**config.mk**
```make
export PLATFORM = asap7
export DESIGN_NAME = otp_ctrl_otp_arb
export DESIGN_NICKNAME = d
export VERILOG_FILES = /design/src/rtl/otp_ctrl_pkg.sv /design/src/rtl/otp_ctrl_rr_pick.sv /design/src/rtl/otp_ctrl_otp_arb.sv
export SDC_FILE = /design/constraint.sdc
export NUM_CORES = 1
export LEC_CHECK = 0
export BUFFER_PORTS_ARGS = -buffer_cell BUFx4_ASAP7_75t_R
export CORE_AREA = 0.8 0.8 18.2 18.4
export CORNER = BC
export CTS_CLUSTER_SIZE = 24
export DETAILED_ROUTE_END_ITERATION = 16
export DIE_AREA = 0 0 19 19.2
export PLACE_DENSITY = 0.73
export SYNTH_ARGS = -nofsm -noshare
export SYNTH_HDL_FRONTEND = slang
export SYNTH_SLANG_ARGS = --single-unit
```
**constraint.sdc**
```tcl
# times in ps, capacitances in fF
create_clock -name clk_i -period 454 [get_ports clk_i]
set_clock_uncertainty 5 [all_clocks]
set_input_delay 45.4 -clock clk_i [delete_from_list [all_inputs] [get_ports clk_i]]
set_output_delay 45.4 -clock clk_i [all_outputs]
set_load 2 [all_outputs]
```
**src/rtl/otp_ctrl_pkg.sv**
```systemverilog
// Shared types and widths for the OTP controller arbiter: macro command/error
// encodings, lifecycle escalation encoding and the sparse arbiter FSM states.
package otp_ctrl_pkg;

    parameter int OtpAddrWidth     = 11;
    parameter int OtpSizeWidth     = 2;
    parameter int OtpIfWidth       = 64;
    parameter int ScrmblBlockWidth = 64;

    typedef logic [3:0] lc_tx_t;
    parameter lc_tx_t LcTxOn  = 4'b0101;
    parameter lc_tx_t LcTxOff = 4'b1010;

    // Anything other than the exact Off pattern counts as escalation.
    function automatic logic lc_tx_test_true_loose(input lc_tx_t val);
        return val != LcTxOff;
    endfunction

    typedef enum logic [1:0] {
        Read     = 2'b00,
        Write    = 2'b01,
        ReadRaw  = 2'b10,
        WriteRaw = 2'b11
    } cmd_e;

    typedef enum logic [2:0] {
        NoError              = 3'h0,
        MacroError           = 3'h1,
        MacroEccCorrError    = 3'h2,
        MacroEccUncorrError  = 3'h3,
        MacroWriteBlankError = 3'h4
    } err_e;

    // Pairwise Hamming distance of these encodings is at least 5.
    typedef enum logic [9:0] {
        IdleSt  = 10'b11111_00000,
        ReqSt   = 10'b00000_11111,
        WaitSt  = 10'b11100_11100,
        ErrorSt = 10'b00011_00011
    } otp_arb_state_e;

endpackage

```
**src/rtl/otp_ctrl_rr_pick.sv**
```systemverilog
// Combinational round-robin picker: the first set request at or after ptr_i
// (wrapping around) wins.
module otp_ctrl_rr_pick #(
    parameter int NumReq = 4,
    parameter int IdxW   = $clog2(NumReq)
) (
    input  logic [NumReq-1:0] req_i,
    input  logic [IdxW-1:0]   ptr_i,
    output logic              valid_o,
    output logic [IdxW-1:0]   idx_o
);

    logic [IdxW-1:0] cand;

    // Walk from the farthest candidate back to ptr_i so the nearest one wins.
    always_comb begin
        valid_o = |req_i;
        idx_o   = '0;
        cand    = '0;
        for (int i = NumReq - 1; i >= 0; i--) begin
            cand = IdxW'((int'(ptr_i) + i) % NumReq);
            if (req_i[cand]) begin
                idx_o = cand;
            end
        end
    end

endmodule

```
**src/rtl/otp_ctrl_otp_arb.sv**
```systemverilog
// Round-robin arbiter sharing the OTP macro command port between requesters,
// with one outstanding transaction, escalation lock-down and a response watchdog.
module otp_ctrl_otp_arb
    import otp_ctrl_pkg::*;
#(
    parameter int NumReq        = 4,
    parameter int TimeoutCycles = 1024
) (
    input  logic                                      clk_i,
    input  logic                                      rst_ni,
    input  lc_tx_t                                    escalate_en_i,
    input  logic [NumReq-1:0]                         req_i,
    input  cmd_e [NumReq-1:0]                         cmd_i,
    input  logic [NumReq-1:0][OtpSizeWidth-1:0]       size_i,
    input  logic [NumReq-1:0][OtpIfWidth-1:0]         wdata_i,
    input  logic [NumReq-1:0][OtpAddrWidth-1:0]       addr_i,
    output logic [NumReq-1:0]                         gnt_o,
    output logic [NumReq-1:0]                         rvalid_o,
    output logic [ScrmblBlockWidth-1:0]               rdata_o,
    output err_e                                      err_o,
    output logic                                      otp_req_o,
    output cmd_e                                      otp_cmd_o,
    output logic [OtpSizeWidth-1:0]                   otp_size_o,
    output logic [OtpIfWidth-1:0]                     otp_wdata_o,
    output logic [OtpAddrWidth-1:0]                   otp_addr_o,
    input  logic                                      otp_gnt_i,
    input  logic                                      otp_rvalid_i,
    input  logic [ScrmblBlockWidth-1:0]               otp_rdata_i,
    input  err_e                                      otp_err_i,
    output logic                                      idle_o,
    output logic                                      fsm_err_o,
    output logic                                      timeout_err_o
);

    localparam int IdxW  = $clog2(NumReq);
    localparam int CntW  = (TimeoutCycles > 0) ? $clog2(TimeoutCycles + 1) : 1;
    localparam bit WdEn  = TimeoutCycles > 0;
    localparam logic [CntW-1:0] CntLast = CntW'((TimeoutCycles > 0) ? TimeoutCycles - 1 : 0);
    localparam logic [IdxW-1:0] IdxLast = IdxW'(NumReq - 1);

    otp_arb_state_e                 state_q;
    logic [IdxW-1:0]                ptr_q, owner_q;
    cmd_e                           cmd_q;
    logic [OtpSizeWidth-1:0]        size_q;
    logic [OtpIfWidth-1:0]          wdata_q;
    logic [OtpAddrWidth-1:0]        addr_q;
    logic [CntW-1:0]                cnt_q;
    logic                           timeout_q;

    logic            pick_valid;
    logic [IdxW-1:0] pick_idx;

    otp_ctrl_rr_pick #(
        .NumReq(NumReq)
    ) u_rr_pick (
        .req_i  (req_i),
        .ptr_i  (ptr_q),
        .valid_o(pick_valid),
        .idx_o  (pick_idx)
    );

    logic esc, in_idle, in_req, in_wait, in_err, state_ok;
    logic gnt_fire, rsp_fire, unexp_rsp, wd_hit;

    assign esc       = lc_tx_test_true_loose(escalate_en_i);
    assign in_idle   = state_q == IdleSt;
    assign in_req    = state_q == ReqSt;
    assign in_wait   = state_q == WaitSt;
    assign in_err    = state_q == ErrorSt;
    assign state_ok  = in_idle | in_req | in_wait | in_err;
    assign unexp_rsp = (in_idle | in_req) & otp_rvalid_i;
    assign gnt_fire  = in_req & otp_gnt_i & ~otp_rvalid_i & ~esc;
    assign rsp_fire  = in_wait & otp_rvalid_i & ~esc;
    // A grant or response arriving on the last allowed cycle still counts.
    assign wd_hit    = WdEn & (in_req | in_wait) & (cnt_q >= CntLast) & ~gnt_fire & ~rsp_fire;

    always_ff @(posedge clk_i or negedge rst_ni) begin
        if (!rst_ni) begin
            state_q   <= IdleSt;
            ptr_q     <= '0;
            owner_q   <= '0;
            cmd_q     <= Read;
            size_q    <= '0;
            wdata_q   <= '0;
            addr_q    <= '0;
            cnt_q     <= '0;
            timeout_q <= 1'b0;
        end else begin
            if ((in_req || in_wait) && cnt_q != '1) begin
                cnt_q <= cnt_q + 1'b1;
            end
            case (state_q)
                IdleSt: begin
                    if (pick_valid) begin
                        state_q <= ReqSt;
                        owner_q <= pick_idx;
                        cmd_q   <= cmd_i[pick_idx];
                        size_q  <= size_i[pick_idx];
                        wdata_q <= wdata_i[pick_idx];
                        addr_q  <= addr_i[pick_idx];
                        cnt_q   <= '0;
                    end
                end
                ReqSt: begin
                    if (gnt_fire) begin
                        state_q <= WaitSt;
                        ptr_q   <= (owner_q == IdxLast) ? '0 : owner_q + 1'b1;
                    end
                end
                WaitSt: begin
                    if (rsp_fire) begin
                        state_q <= IdleSt;
                    end
                end
                ErrorSt: ;
                default: state_q <= ErrorSt;
            endcase
            if (wd_hit) begin
                state_q   <= ErrorSt;
                timeout_q <= 1'b1;
            end
            if (esc || unexp_rsp) begin
                state_q <= ErrorSt;
            end
        end
    end

    always_comb begin
        gnt_o    = '0;
        rvalid_o = '0;
        for (int i = 0; i < NumReq; i++) begin
            gnt_o[i]    = gnt_fire && (owner_q == IdxW'(i));
            rvalid_o[i] = rsp_fire && (owner_q == IdxW'(i));
        end
    end

    assign rdata_o       = rsp_fire ? otp_rdata_i : '0;
    assign err_o         = rsp_fire ? otp_err_i : NoError;
    assign otp_req_o     = in_req;
    assign otp_cmd_o     = in_req ? cmd_q : Read;
    assign otp_size_o    = in_req ? size_q : '0;
    assign otp_wdata_o   = in_req ? wdata_q : '0;
    assign otp_addr_o    = in_req ? addr_q : '0;
    assign idle_o        = in_idle & ~|req_i;
    assign fsm_err_o     = esc | ~state_ok | unexp_rsp;
    assign timeout_err_o = timeout_q;

endmodule

```
==> results.toml, run 1 <==
[placed_design]
dp_cells = 1713
post-dp-hpwl_microns = 3130
place.gp.congestion = 0.607
io_buffers = 552

[clock_tree]
tritoncts = "done"
clock_sinks = 99
cts_buffers = 9
cts_setup_buffers = 0
clk_pin_slew_ps = 23
clockBufferDepth = 2
root_buffer = "BUFx4"
cts_resized = 0
htreeDepth = 3
clk_latency_ps = 50
ctsHoldBuffers = 0

[critical_path]
rr_startpoint = "ptr_q[1]$_DFFE_PN0P_"
end_kind = "output pin"
worst-setup-path-type = "reg -> out"
regToRegEndpoint = "wdata_q[23]$_DFFE_PN0P_"
endpoint = "otp_size_o[1]"
critPathLaunchType = "flip-flop"
reg2reg_slack_ps = 136
cp.required_ps = 404
crit_start = "state_q[6]$_DFFE_PN1P_"
path_max_fanout = 38
cp.arrival_ps = 312
rr_worst_depth = 7

[yosys]
synthArstFlopShare_pct = 100
synth_area_leaders = "DFFASRHQNx1 (32%), AND2x2 (23%), AO221x1 (9.1%)"
synth_compound_area_share_pct = 25.2
postSynthAreaPerCell_sq_um = 0.119
ys.flop_type = "DFFASRHQNx1"
synth_cell_types = 40
seq_area_frac_synth_pct = 31.6
synth_most_common_cell = "AND2x2"
yosys_warnings = 1
synthSimpleGateAreaFrac_pct = 34.1
synth-seq-cells = 99
ys_top_cells_by_count = "AND2x2 (311), DFFASRHQNx1 (99), INVx1 (95)"
synth_comb_area_leader = "simple AND/OR/NAND/NOR gates"
synth_xor_area_share_pct = 0.553
synth_top_area_share_pct = 31.6
syn_area_sq_um = 119
synthAdderAreaFrac_pct = 0
synth_area_leader_cell = "DFFASRHQNx1"
synthCells = 995

[power_and_ir_drop]
netSwitchingFraction_pct = 30.9
p_switching_w = 0.000196
vdd_ir_drop_max_mv = 1.27
pwr-share-comb_pct = 39.5
p_per_area_nw_per_um2 = 3520
p_total_w = 0.000635
p_int_w = 0.000439
pwr-share-seq_pct = 28.7
p_clk_share_pct = 31.8
leakagePower_nw = 120

[floorplan]
core-area_sq_um = 305
rows = 65
pin_count = 553
dieArea_sq_um = 365
start_util_pct = 38.9
dieWidth_microns = 19
die_h_microns = 19.2

[global_route]
grt_pass1_vias = 11300
track_usage_pct = 13.0
grt_max_degree = 100
overflow = 0
grt_pass1_wl_microns = 6030

[timing]
hold_viol_final = 0
worst_slew_pin_slew_ps = 315
period_share_pct = 79.8
holdWs_ps = 0.834
setup_tns_ps = 0
min_period_ps = 362
slew_headroom_pct = 1.46
rsz0062_at_grt = "no"
setup_viol = 0
drv_slew = 0
max_freq_mhz = 2760

[route]
vias_per_cell = 6.68
drtPass1Iterations = 4
drt_wl_total_microns = 4020
remaining_drc_errors = 0
avgRoutedWirePerCell_microns = 2.33
drtIter0Drc = 199
ant_nets = 0
vias = 11500

[final_layout]
insertedDiodeCount = 0
drive_gt1_share_pct = 62.8
syn2layout_area_growth_pct = 52.0
fin_cells = 1728
fillers = 1682
utilization_pct = 59.1
final_nets = 1989

[hold_path]
hold_path.class = "in -> async"

[status]
status = "finished clean"

[job]
max-cap-violations = 0
how the worst min path moves through the flow:
| stage | start | end | slack, ps | depth (start not counted) |
|---|---|---|---|---|
| CTS | addr_i[0] | addr_q[0]$_DFFE_PN0P_ | 19 | 3 |
| detailed placement | cnt_q[8]$_DFF_PN0_ | cnt_q[8]$_DFF_PN0_ | 38 | 1 |
| floorplan | rst_ni | state_q[6]$_DFFE_PN1P_ | 15 | 0 |
| global placement | cnt_q[8]$_DFF_PN0_ | cnt_q[8]$_DFF_PN0_ | 36 | 1 |
| finish | rst_ni | wdata_q[48]$_DFFE_PN0P_ | 0.8 | 1 |
| global route | rst_ni | wdata_q[48]$_DFFE_PN0P_ | 4 | 1 |
placed cells by master (no fill, tap or decap), types with 3 or more instances in the layout:
cell type | Yosys | layout
AND4x1 | 6 | 6
BUFx6f | 2 | 6
TIEHIx1 | 1 | 99
BUFx3 | 11 | 7
AND3x2 | 3 | 3
OR3x1 | 8 | 8
NAND2x1 | 11 | 11
OR4x1 | 4 | 3
AO221x2 | 3 | 3
AOI21x1 | 4 | 4
OR3x4 | 3 | 3
DFFASRHQNx1 | 99 | 99
OAI21x1 | 6 | 6
NOR2x1 | 87 | 86
AO221x1 | 74 | 74
INVx1 | 95 | 95
OR4x2 | 3 | 4
AO21x1 | 88 | 88
AND2x2 | 311 | 311
BUFx4 | 0 | 561
OA21x2 | 84 | 84
AND3x1 | 9 | 9
through the flow:
stage / setup slack (ps) / instance area, sq um
6_report: 91.8 / 180
5_1_grt: 89.3 / 180
4_1_cts: 110 / 180
3_5_place_dp: 146 / 179
3_3_place_gp: 147 / 179
2_1_floorplan: 205 / 123
final cells by class:
class                   instances  area, sq um  share of cell area, %
clock inverters                 3        0.248                  0.137
flip-flops and latches         99         37.5                   20.8
inverters                      95         4.16                   2.30
clock buffers                  12         1.50                  0.832
repair buffers                565         57.8                   32.0
tie cells                      99         4.33                   2.40
multi-input cells             725         71.1                   39.4
well taps                     130         3.79                   2.10
critical path, cell delays in order, from the launching register on:
cell         delay [ps]
DFFASRHQNx1          58
INVx1                20
OR4x2                70
BUFx6f               33
NOR2x1               18
BUFx4                24
state kept, by name, summed over array words and instances (netlist names):
signal         count
addr_q            11
state_q            4
size_q             2
cmd_q              2
wdata_q           64
owner_q            2
cnt_q             11
ptr_q              2
timeout_err_o      1
cell families after synthesis:
family                 Yosys count
AND/OR/NAND/NOR                454
AO/OA/AOI/OAI                  267
buffers and inverters          170
flip-flops                      99
XOR/XNOR                         4
other                            1
power by group through the flow:
stage | Clock (W) | Combinational (W) | Sequential (W)
6_report | 0.000202 | 0.000251 | 0.000182
5_1_grt | 0.000213 | 0.000261 | 0.000182
4_1_cts | 0.000204 | 0.000251 | 0.000182
3_5_place_dp | 0 | 0.000251 | 0.000189
3_3_place_gp | 0 | 0.000250 | 0.000189
2_1_floorplan | 0 | 0.000115 | 0.000189
layer usage:
| metal | part of all wire, % | wire (microns) | track usage (%) | vias up |
|---|---|---|---|---|
| M1 | - | - | - | 4398 |
| M2 | 33 | 1340 | 26.7 | 5873 |
| M3 | 44 | 1780 | 25.1 | 991 |
| M4 | 15 | 588 | 6.75 | 280 |
| M5 | 7.7 | 310 | 5.68 | 2 |
| M6 | 0 | 0 | 0 | 0 |
| M7 | 0 | 0 | 0 | - |
No activity file was read; power rests on OpenSTA's default activity.
==> inputs of run 2 (changes only) <==
--- a/config.mk
+++ b/config.mk
@@ -5,13 +5,14 @@
 export SDC_FILE = /design/constraint.sdc
 export NUM_CORES = 1
 export LEC_CHECK = 0
+export ABC_AREA = 1
 export BUFFER_PORTS_ARGS = -buffer_cell BUFx4_ASAP7_75t_R
-export CORE_AREA = 0.8 0.8 18.2 18.4
+export CORE_MARGIN = 0.75
+export CORE_UTILIZATION = 45
 export CORNER = BC
 export CTS_CLUSTER_SIZE = 24
 export DETAILED_ROUTE_END_ITERATION = 16
-export DIE_AREA = 0 0 19 19.2
-export PLACE_DENSITY = 0.73
+export PLACE_DENSITY = 0.77
 export SYNTH_ARGS = -nofsm -noshare
 export SYNTH_HDL_FRONTEND = slang
 export SYNTH_SLANG_ARGS = --single-unit
==> constraint.sdc (replaced) <==
# times in ps, capacitances in fF
create_clock -name clk_i -period 360 [get_ports clk_i]
set_clock_uncertainty 5 [all_clocks]
set_input_delay 36 -clock clk_i [delete_from_list [all_inputs] [get_ports clk_i]]
set_output_delay 36 -clock clk_i [all_outputs]
set_load 2 [all_outputs]
==> run 2 against run 1 <==
Synthesized cell count is 40% higher. Routed wire length is 14% higher. Sequential cell count stayed put. Worst setup slack worse by 74 ps. Largest power group unchanged.
==> results.toml, run 2 <==
[status]
status = "finished clean"

[route]
drtPass1Iterations = 4
drtIter0Drc = 180
wl_m2_microns = 1450
wl_m4_microns = 685
ant_nets = 0
drt_wl_total_microns = 4560
route.m3.wl_microns = 2100
vias = 14000
avgRoutedWirePerCell_microns = 2.14
vias_per_cell = 6.59
remaining_drc_errors = 0

[timing]
min_period_ps = 342
worst_slew_pin_slew_ps = 226
rsz0062_at_grt = "no"
period_share_pct = 95.1
layout_setup_ws_ps = 17.7
slew_headroom_pct = 29.3
max_freq_mhz = 2920
drv_slew = 0
hold_viol_final = 0
setup_viol = 0
setup_tns_ps = 0

[global_route]
grt_max_degree = 80
overflow = 0
grt_pass1_wl_microns = 6930
track_usage_pct = 13.8
grt_pass1_vias = 13600

[power_and_ir_drop]
leakagePower_nw = 136
vdd_ir_drop_max_mv = 1.64
p_per_area_nw_per_um2 = 4530

[yosys]
synth-seq-cells = 99
synth_area_leader_cell = "OAI21x1"
synth_compound_area_share_pct = 38.1
synthAdderAreaFrac_pct = 0
synth_top_area_share_pct = 25.2
syn_area_sq_um = 151
synth_xor_area_share_pct = 0.212
ys.flop_type = "DFFASRHQNx1"
synthArstFlopShare_pct = 100
ys_top_cells_by_count = "OAI21x1 (327), INVx1 (275), NOR2x1 (190)"
synth_cell_types = 30
seq_area_frac_synth_pct = 24.8
synthSimpleGateAreaFrac_pct = 23.3
synth_comb_area_leader = "compound AO/OA/AOI/OAI gates"
synth_most_common_cell = "OAI21x1"
synth_area_leaders = "OAI21x1 (25%), DFFASRHQNx1 (25%), NOR2x1 (11%)"
postSynthAreaPerCell_sq_um = 0.108
yosys_warnings = 1
synthCells = 1397

[floorplan]
rows = 67
dieArea_sq_um = 394
start_util_pct = 45.7
dieWidth_microns = 19.8
die_h_microns = 19.8
pin_count = 553
core-area_sq_um = 331

[final_layout]
final_cell_mix = "BUFx4 (561), OAI21x1 (327), INVx1 (273)"
largest_register_ffs = 64
fillers = 1918
top_register = "wdata_q"
final_common_cell = "BUFx4"
regArea_sq_um = 37.5
final_nets = 2384
reg_top3 = "wdata_q (64), addr_q (11), cnt_q (11)"
syn2layout_area_growth_pct = 41.1
insertedDiodeCount = 0
drive_gt1_share_pct = 39.0
multi_input_area_sq_um = 93.4

[critical_path]
slowest_stage = "DFFASRHQNx1"
max_stage_delay_ps = 48
regToRegEndpoint = "wdata_q[58]$_DFFE_PN0P_"
reg2reg_slack_ps = 26
path_max_fanout = 71
rr_worst_depth = 10
cp.required_ps = 319
critPathLaunchType = "flip-flop"
end_kind = "output pin"
cp.arrival_ps = 301
endpoint = "rdata_o[40]"
rr_startpoint = "ptr_q[0]$_DFFE_PN0P_"
crit_chain = "INVx1, OR2x2, NOR2x1, INVx1, NOR2x1, BUFx3, AND2x2, BUFx4"
worst-setup-path-type = "reg -> out"
crit_start = "state_q[6]$_DFFE_PN1P_"

[clock_tree]
clock_sinks = 99
htreeDepth = 3
root_buffer = "BUFx4"
tritoncts = "done"
cts_buffers = 9
cts_resized = 0
cts_setup_buffers = 0
clk_latency_ps = 51
clockBufferDepth = 2
clk_pin_slew_ps = 26

[hold_path]
hold_path.class = "in -> reg"
worstHoldStart = "wdata_i[159]"

[placed_design]
place.gp.congestion = 0.601
post-dp-hpwl_microns = 3580
io_buffers = 552
pre_cts_ws_ps = 46.9

[job]
max-cap-violations = 0
==> run 2: cell types whose count changed after synthesis, sizes merged, moves of 18 or more <==
cell   delta
NAND2    +18
INV     +183
AOI21    +85
BUF      +28
OA21     -79
NOR2    +102
AND2    -157
AO221    -75
OAI21   +321
==> run 2: cell type report <==
class | count | area share, %
Tie cell | 99 | 2.03
Clock inverter | 5 | 0.218
Inverter | 278 | 5.73
Multi-Input combinational cell | 916 | 43.7
Timing Repair Buffer | 586 | 28.4
Clock buffer | 10 | 0.512
Tap cell | 134 | 1.83
Sequential cell | 99 | 17.6
==> run 2: cells by family (layout without fill, tap and decap cells) <==
logic type | Yosys count | after routing
AO/OA/AOI/OAI | 516 | 516
XOR/XNOR | 2 | 2
buffers and inverters | 381 | 879
flip-flops | 99 | 99
other | 1 | 99
AND/OR/NAND/NOR | 398 | 398
==> run 2: timing repair <==
| item | 4_1_cts | 5_1_grt |
|---|---|---|
| hold buffers | 1 | 1 |
| hold endpoints to repair | 15 | 5 |
| setup endpoints to repair | 0 | 0 |
==> run 2: layer usage <==
metal / track usage [%] / share of wire [%] / vias up
M6: 0 / 0 / 0
M4: 5.67 / 15 / 329
M1: - / - / 5442
M3: 27.2 / 46 / 1154
M7: 0 / 0 / -
M2: 29.7 / 32 / 7096
M5: 4.94 / 7.0 / 0
==> run 2: metrics by stage <==
stage                     hold slack [ps]  util [%]  cells  power [W]  instance area [sq um]
final                                5.31      64.5   2127   0.000968                    214
after global routing                 3.44      64.5   2127   0.000996                    214
after CTS                            3.00      64.5   2126   0.000964                    213
after detailed placement             32.2      64.0   2110   0.000735                    212
after global placement               31.9      64.0   2110   0.000733                    212
after floorplan                      5.21         -   1495   0.000553                    156
==> run 2: worst max-delay path, delay by kind of cell (launching register included) <==
family | cells | cell delay [ps]
simple gates | 4 | 88
buf+inv | 4 | 80
flops | 1 | 48
==> run 2: power by group <==
| group | switching [W] | total, W | leakage (nW) | internal [W] |
|---|---|---|---|---|
| Clock | 0.000156 | 0.000239 | 1.20 | 0.0000831 |
| Sequential | 0.000000979 | 0.000334 | 12.4 | 0.000333 |
| Combinational | 0.000187 | 0.000396 | 122 | 0.000209 |
| Total | 0.000344 | 0.000968 | 136 | 0.000625 |
==> run 2: worst min-delay path by stage <==
stage / end / slack, ps / depth (start not counted)
after floorplan: state_q[6]$_DFFE_PN1P_ / 5 / 0
after global placement: timeout_err_o$_DFFE_PN0P_ / 32 / 1
after detailed placement: timeout_err_o$_DFFE_PN0P_ / 32 / 1
after CTS: wdata_q[51]$_DFFE_PN0P_ / 3 / 2
after global routing: wdata_q[31]$_DFFE_PN0P_ / 3 / 4
final: wdata_q[31]$_DFFE_PN0P_ / 5 / 5
==> inputs of run 3 (changes only) <==
--- a/config.mk
+++ b/config.mk
@@ -5,14 +5,14 @@
 export SDC_FILE = /design/constraint.sdc
 export NUM_CORES = 1
 export LEC_CHECK = 0
-export ABC_AREA = 1
+export ABC_AREA = 0
 export BUFFER_PORTS_ARGS = -buffer_cell BUFx4_ASAP7_75t_R
-export CORE_MARGIN = 0.75
-export CORE_UTILIZATION = 45
+export CORE_AREA = 0.8 0.8 18.2 18.4
 export CORNER = BC
 export CTS_CLUSTER_SIZE = 24
 export DETAILED_ROUTE_END_ITERATION = 16
-export PLACE_DENSITY = 0.77
+export DIE_AREA = 0 0 19 19.2
+export PLACE_DENSITY = 0.73
 export SYNTH_ARGS = -nofsm -noshare
 export SYNTH_HDL_FRONTEND = slang
 export SYNTH_SLANG_ARGS = --single-unit
==> run 3 against run 2 <==
Core utilization shrank 5.0 points. Cell count shrank 18%. Die area shrank 7.3%. Sequential share of layout area grew 3.1 points. Combinational power shrank 20%. Critical path depth shrank 3. Clock-buffer cell count grew 2. Hold slack gained 0.46 ps. Non-clock buffer count shrank 14. Sequential power shrank 31%. Highest routed layer unchanged.
==> results.toml, run 3 (synthesized netlist as in run 1, its figures left out) <==
[critical_path]
rr_startpoint = "state_q[6]$_DFFE_PN1P_"
max_stage_delay_ps = 70
cp.depth = 5
worst-setup-path-type = "reg -> out"
crit_chain = "INVx1, OR4x2, BUFx6f, NOR2x1, BUFx4"
cp_top_family = "simple AND/OR/NAND/NOR gates"
cp.required_ps = 319
critPathLaunchType = "flip-flop"
cp.arrival_ps = 303
slowest_stage = "OR4x2"
reg2reg_slack_ps = 69
end_kind = "output pin"
rr_worst_depth = 7
timing.critical_path.buf_inv = 3
regToRegEndpoint = "wdata_q[12]$_DFFE_PN0P_"
path_max_fanout = 25

[clock_tree]
clk_latency_ps = 50
tritoncts = "done"
root_buffer = "BUFx4"
clock_sinks = 99
clk_pin_slew_ps = 23
cts_resized = 0
cts_buffers = 9
clockBufferDepth = 2
htreeDepth = 3

[route]
vias_per_cell = 6.57
wl_m2_microns = 1320
avgRoutedWirePerCell_microns = 2.30
drt_wl_total_microns = 3990
drtIter0Drc = 232
ant_nets = 0
vias = 11400
route.m3.wl_microns = 1700
wl_m4_microns = 575
remaining_drc_errors = 0
drtPass1Iterations = 4

[final_layout]
final_cell_mix = "BUFx4 (561), AND2x2 (311), DFFASRHQNx1 (99), TIEHIx1 (99), INVx1 (95)"
top_register = "wdata_q"
largest_register_ffs = 64
fillers = 1752
syn2layout_area_growth_pct = 52.9
drive_gt1_share_pct = 63.0
insertedDiodeCount = 0
final_common_cell = "BUFx4"
final_nets = 1996
final_area_sq_um = 181
reg_top3 = "wdata_q (64), addr_q (11), cnt_q (11)"
utilization_pct = 59.5

[job]
max-cap-violations = 0

[floorplan]
pin_count = 553
dieWidth_microns = 19
rows = 65
core-area_sq_um = 305
start_util_pct = 38.9
dieArea_sq_um = 365
die_h_microns = 19.2

[placed_design]
io_buffers = 552
post-dp-hpwl_microns = 3210
place.gp.congestion = 0.614
dpl-instance-area_sq_um = 179

[timing]
worst_slew_pin_slew_ps = 230
min_period_ps = 344
max_freq_mhz = 2910
drv_slew = 0
setup_tns_ps = 0
period_share_pct = 95.5
hold_viol_final = 0
rsz0062_at_grt = "no"
slew_headroom_pct = 28.1
setup_viol = 0

[global_route]
track_usage_pct = 13.0
grt_pass1_wl_microns = 5970
grt_max_degree = 89
overflow = 0
grt_pass1_vias = 11300

[power_and_ir_drop]
p_per_area_nw_per_um2 = 4430
vdd_ir_drop_max_mv = 1.69
leakagePower_nw = 121

[status]
status = "finished clean"

[hold_path]
hold_path.class = "in -> async"
-- run 3: cell count changes in the layout (fill, tap and decap cells not counted), moves of 72 or more --
cell,delta
AND2x2,+155
AO221x1,+72
AOI21x1,-85
INVx1,-178
NOR2x1,-102
OA21x2,+79
OAI21x1,-321
-- run 3: layout make-up --
type | instances | area [sq um] | area share, %
sequential | 99 | 37.5 | 20.7
tap | 130 | 3.79 | 2.09
multi-input combinational | 725 | 71.1 | 39.2
timing repair buffer | 572 | 58.5 | 32.3
tie | 99 | 4.33 | 2.39
clock inverter | 4 | 0.569 | 0.313
clock buffer | 12 | 1.46 | 0.803
inverter | 95 | 4.16 | 2.29
-- run 3: timing repair --
item | 4_1_cts | 5_1_grt
setup buffers | 0 | 0
hold buffers | 0 | 2
endpoints found under the hold margin | 0 | 6
-- run 3: metrics by stage --
step	total power (W)	setup slack (ps)	instances	hold slack, ps
finish	0.000804	16.2	1736	5.78
detailed placement	0.000552	82.6	1718	36.7
global route	0.000831	6.98	1736	7.91
floorplan	0.000384	121	1093	5.21
global placement	0.000551	84.6	1718	36.4
CTS	0.000806	28.7	1734	3.17
-- run 3: metal layers --
layer	GRT usage (%)	vias to the layer above	part of all wire, %
M7	0	-	0
M6	0	0	0
M5	7.31	0	9.7
M4	7.38	295	14
M3	24.2	874	43
M2	25.4	5828	33
M1	-	4413	-
-- run 3: how the worst max path moves through the flow --
stage / startpoint / end
2_1_floorplan: state_q[6]$_DFFE_PN1P_ / otp_addr_o[0]
3_3_place_gp: state_q[6]$_DFFE_PN1P_ / wdata_q[12]$_DFFE_PN0P_
3_5_place_dp: state_q[6]$_DFFE_PN1P_ / wdata_q[12]$_DFFE_PN0P_
4_1_cts: state_q[6]$_DFFE_PN1P_ / otp_cmd_o[0]
5_1_grt: state_q[6]$_DFFE_PN1P_ / otp_cmd_o[0]
6_report: state_q[6]$_DFFE_PN1P_ / otp_cmd_o[0]
-- run 3: power breakdown --
group / switching [W] / internal [W] / total (W)
combinational: 0.000101 / 0.000215 / 0.000316
sequential: 0.000000123 / 0.000230 / 0.000230
clock: 0.000149 / 0.000109 / 0.000258
total: 0.000250 / 0.000554 / 0.000804
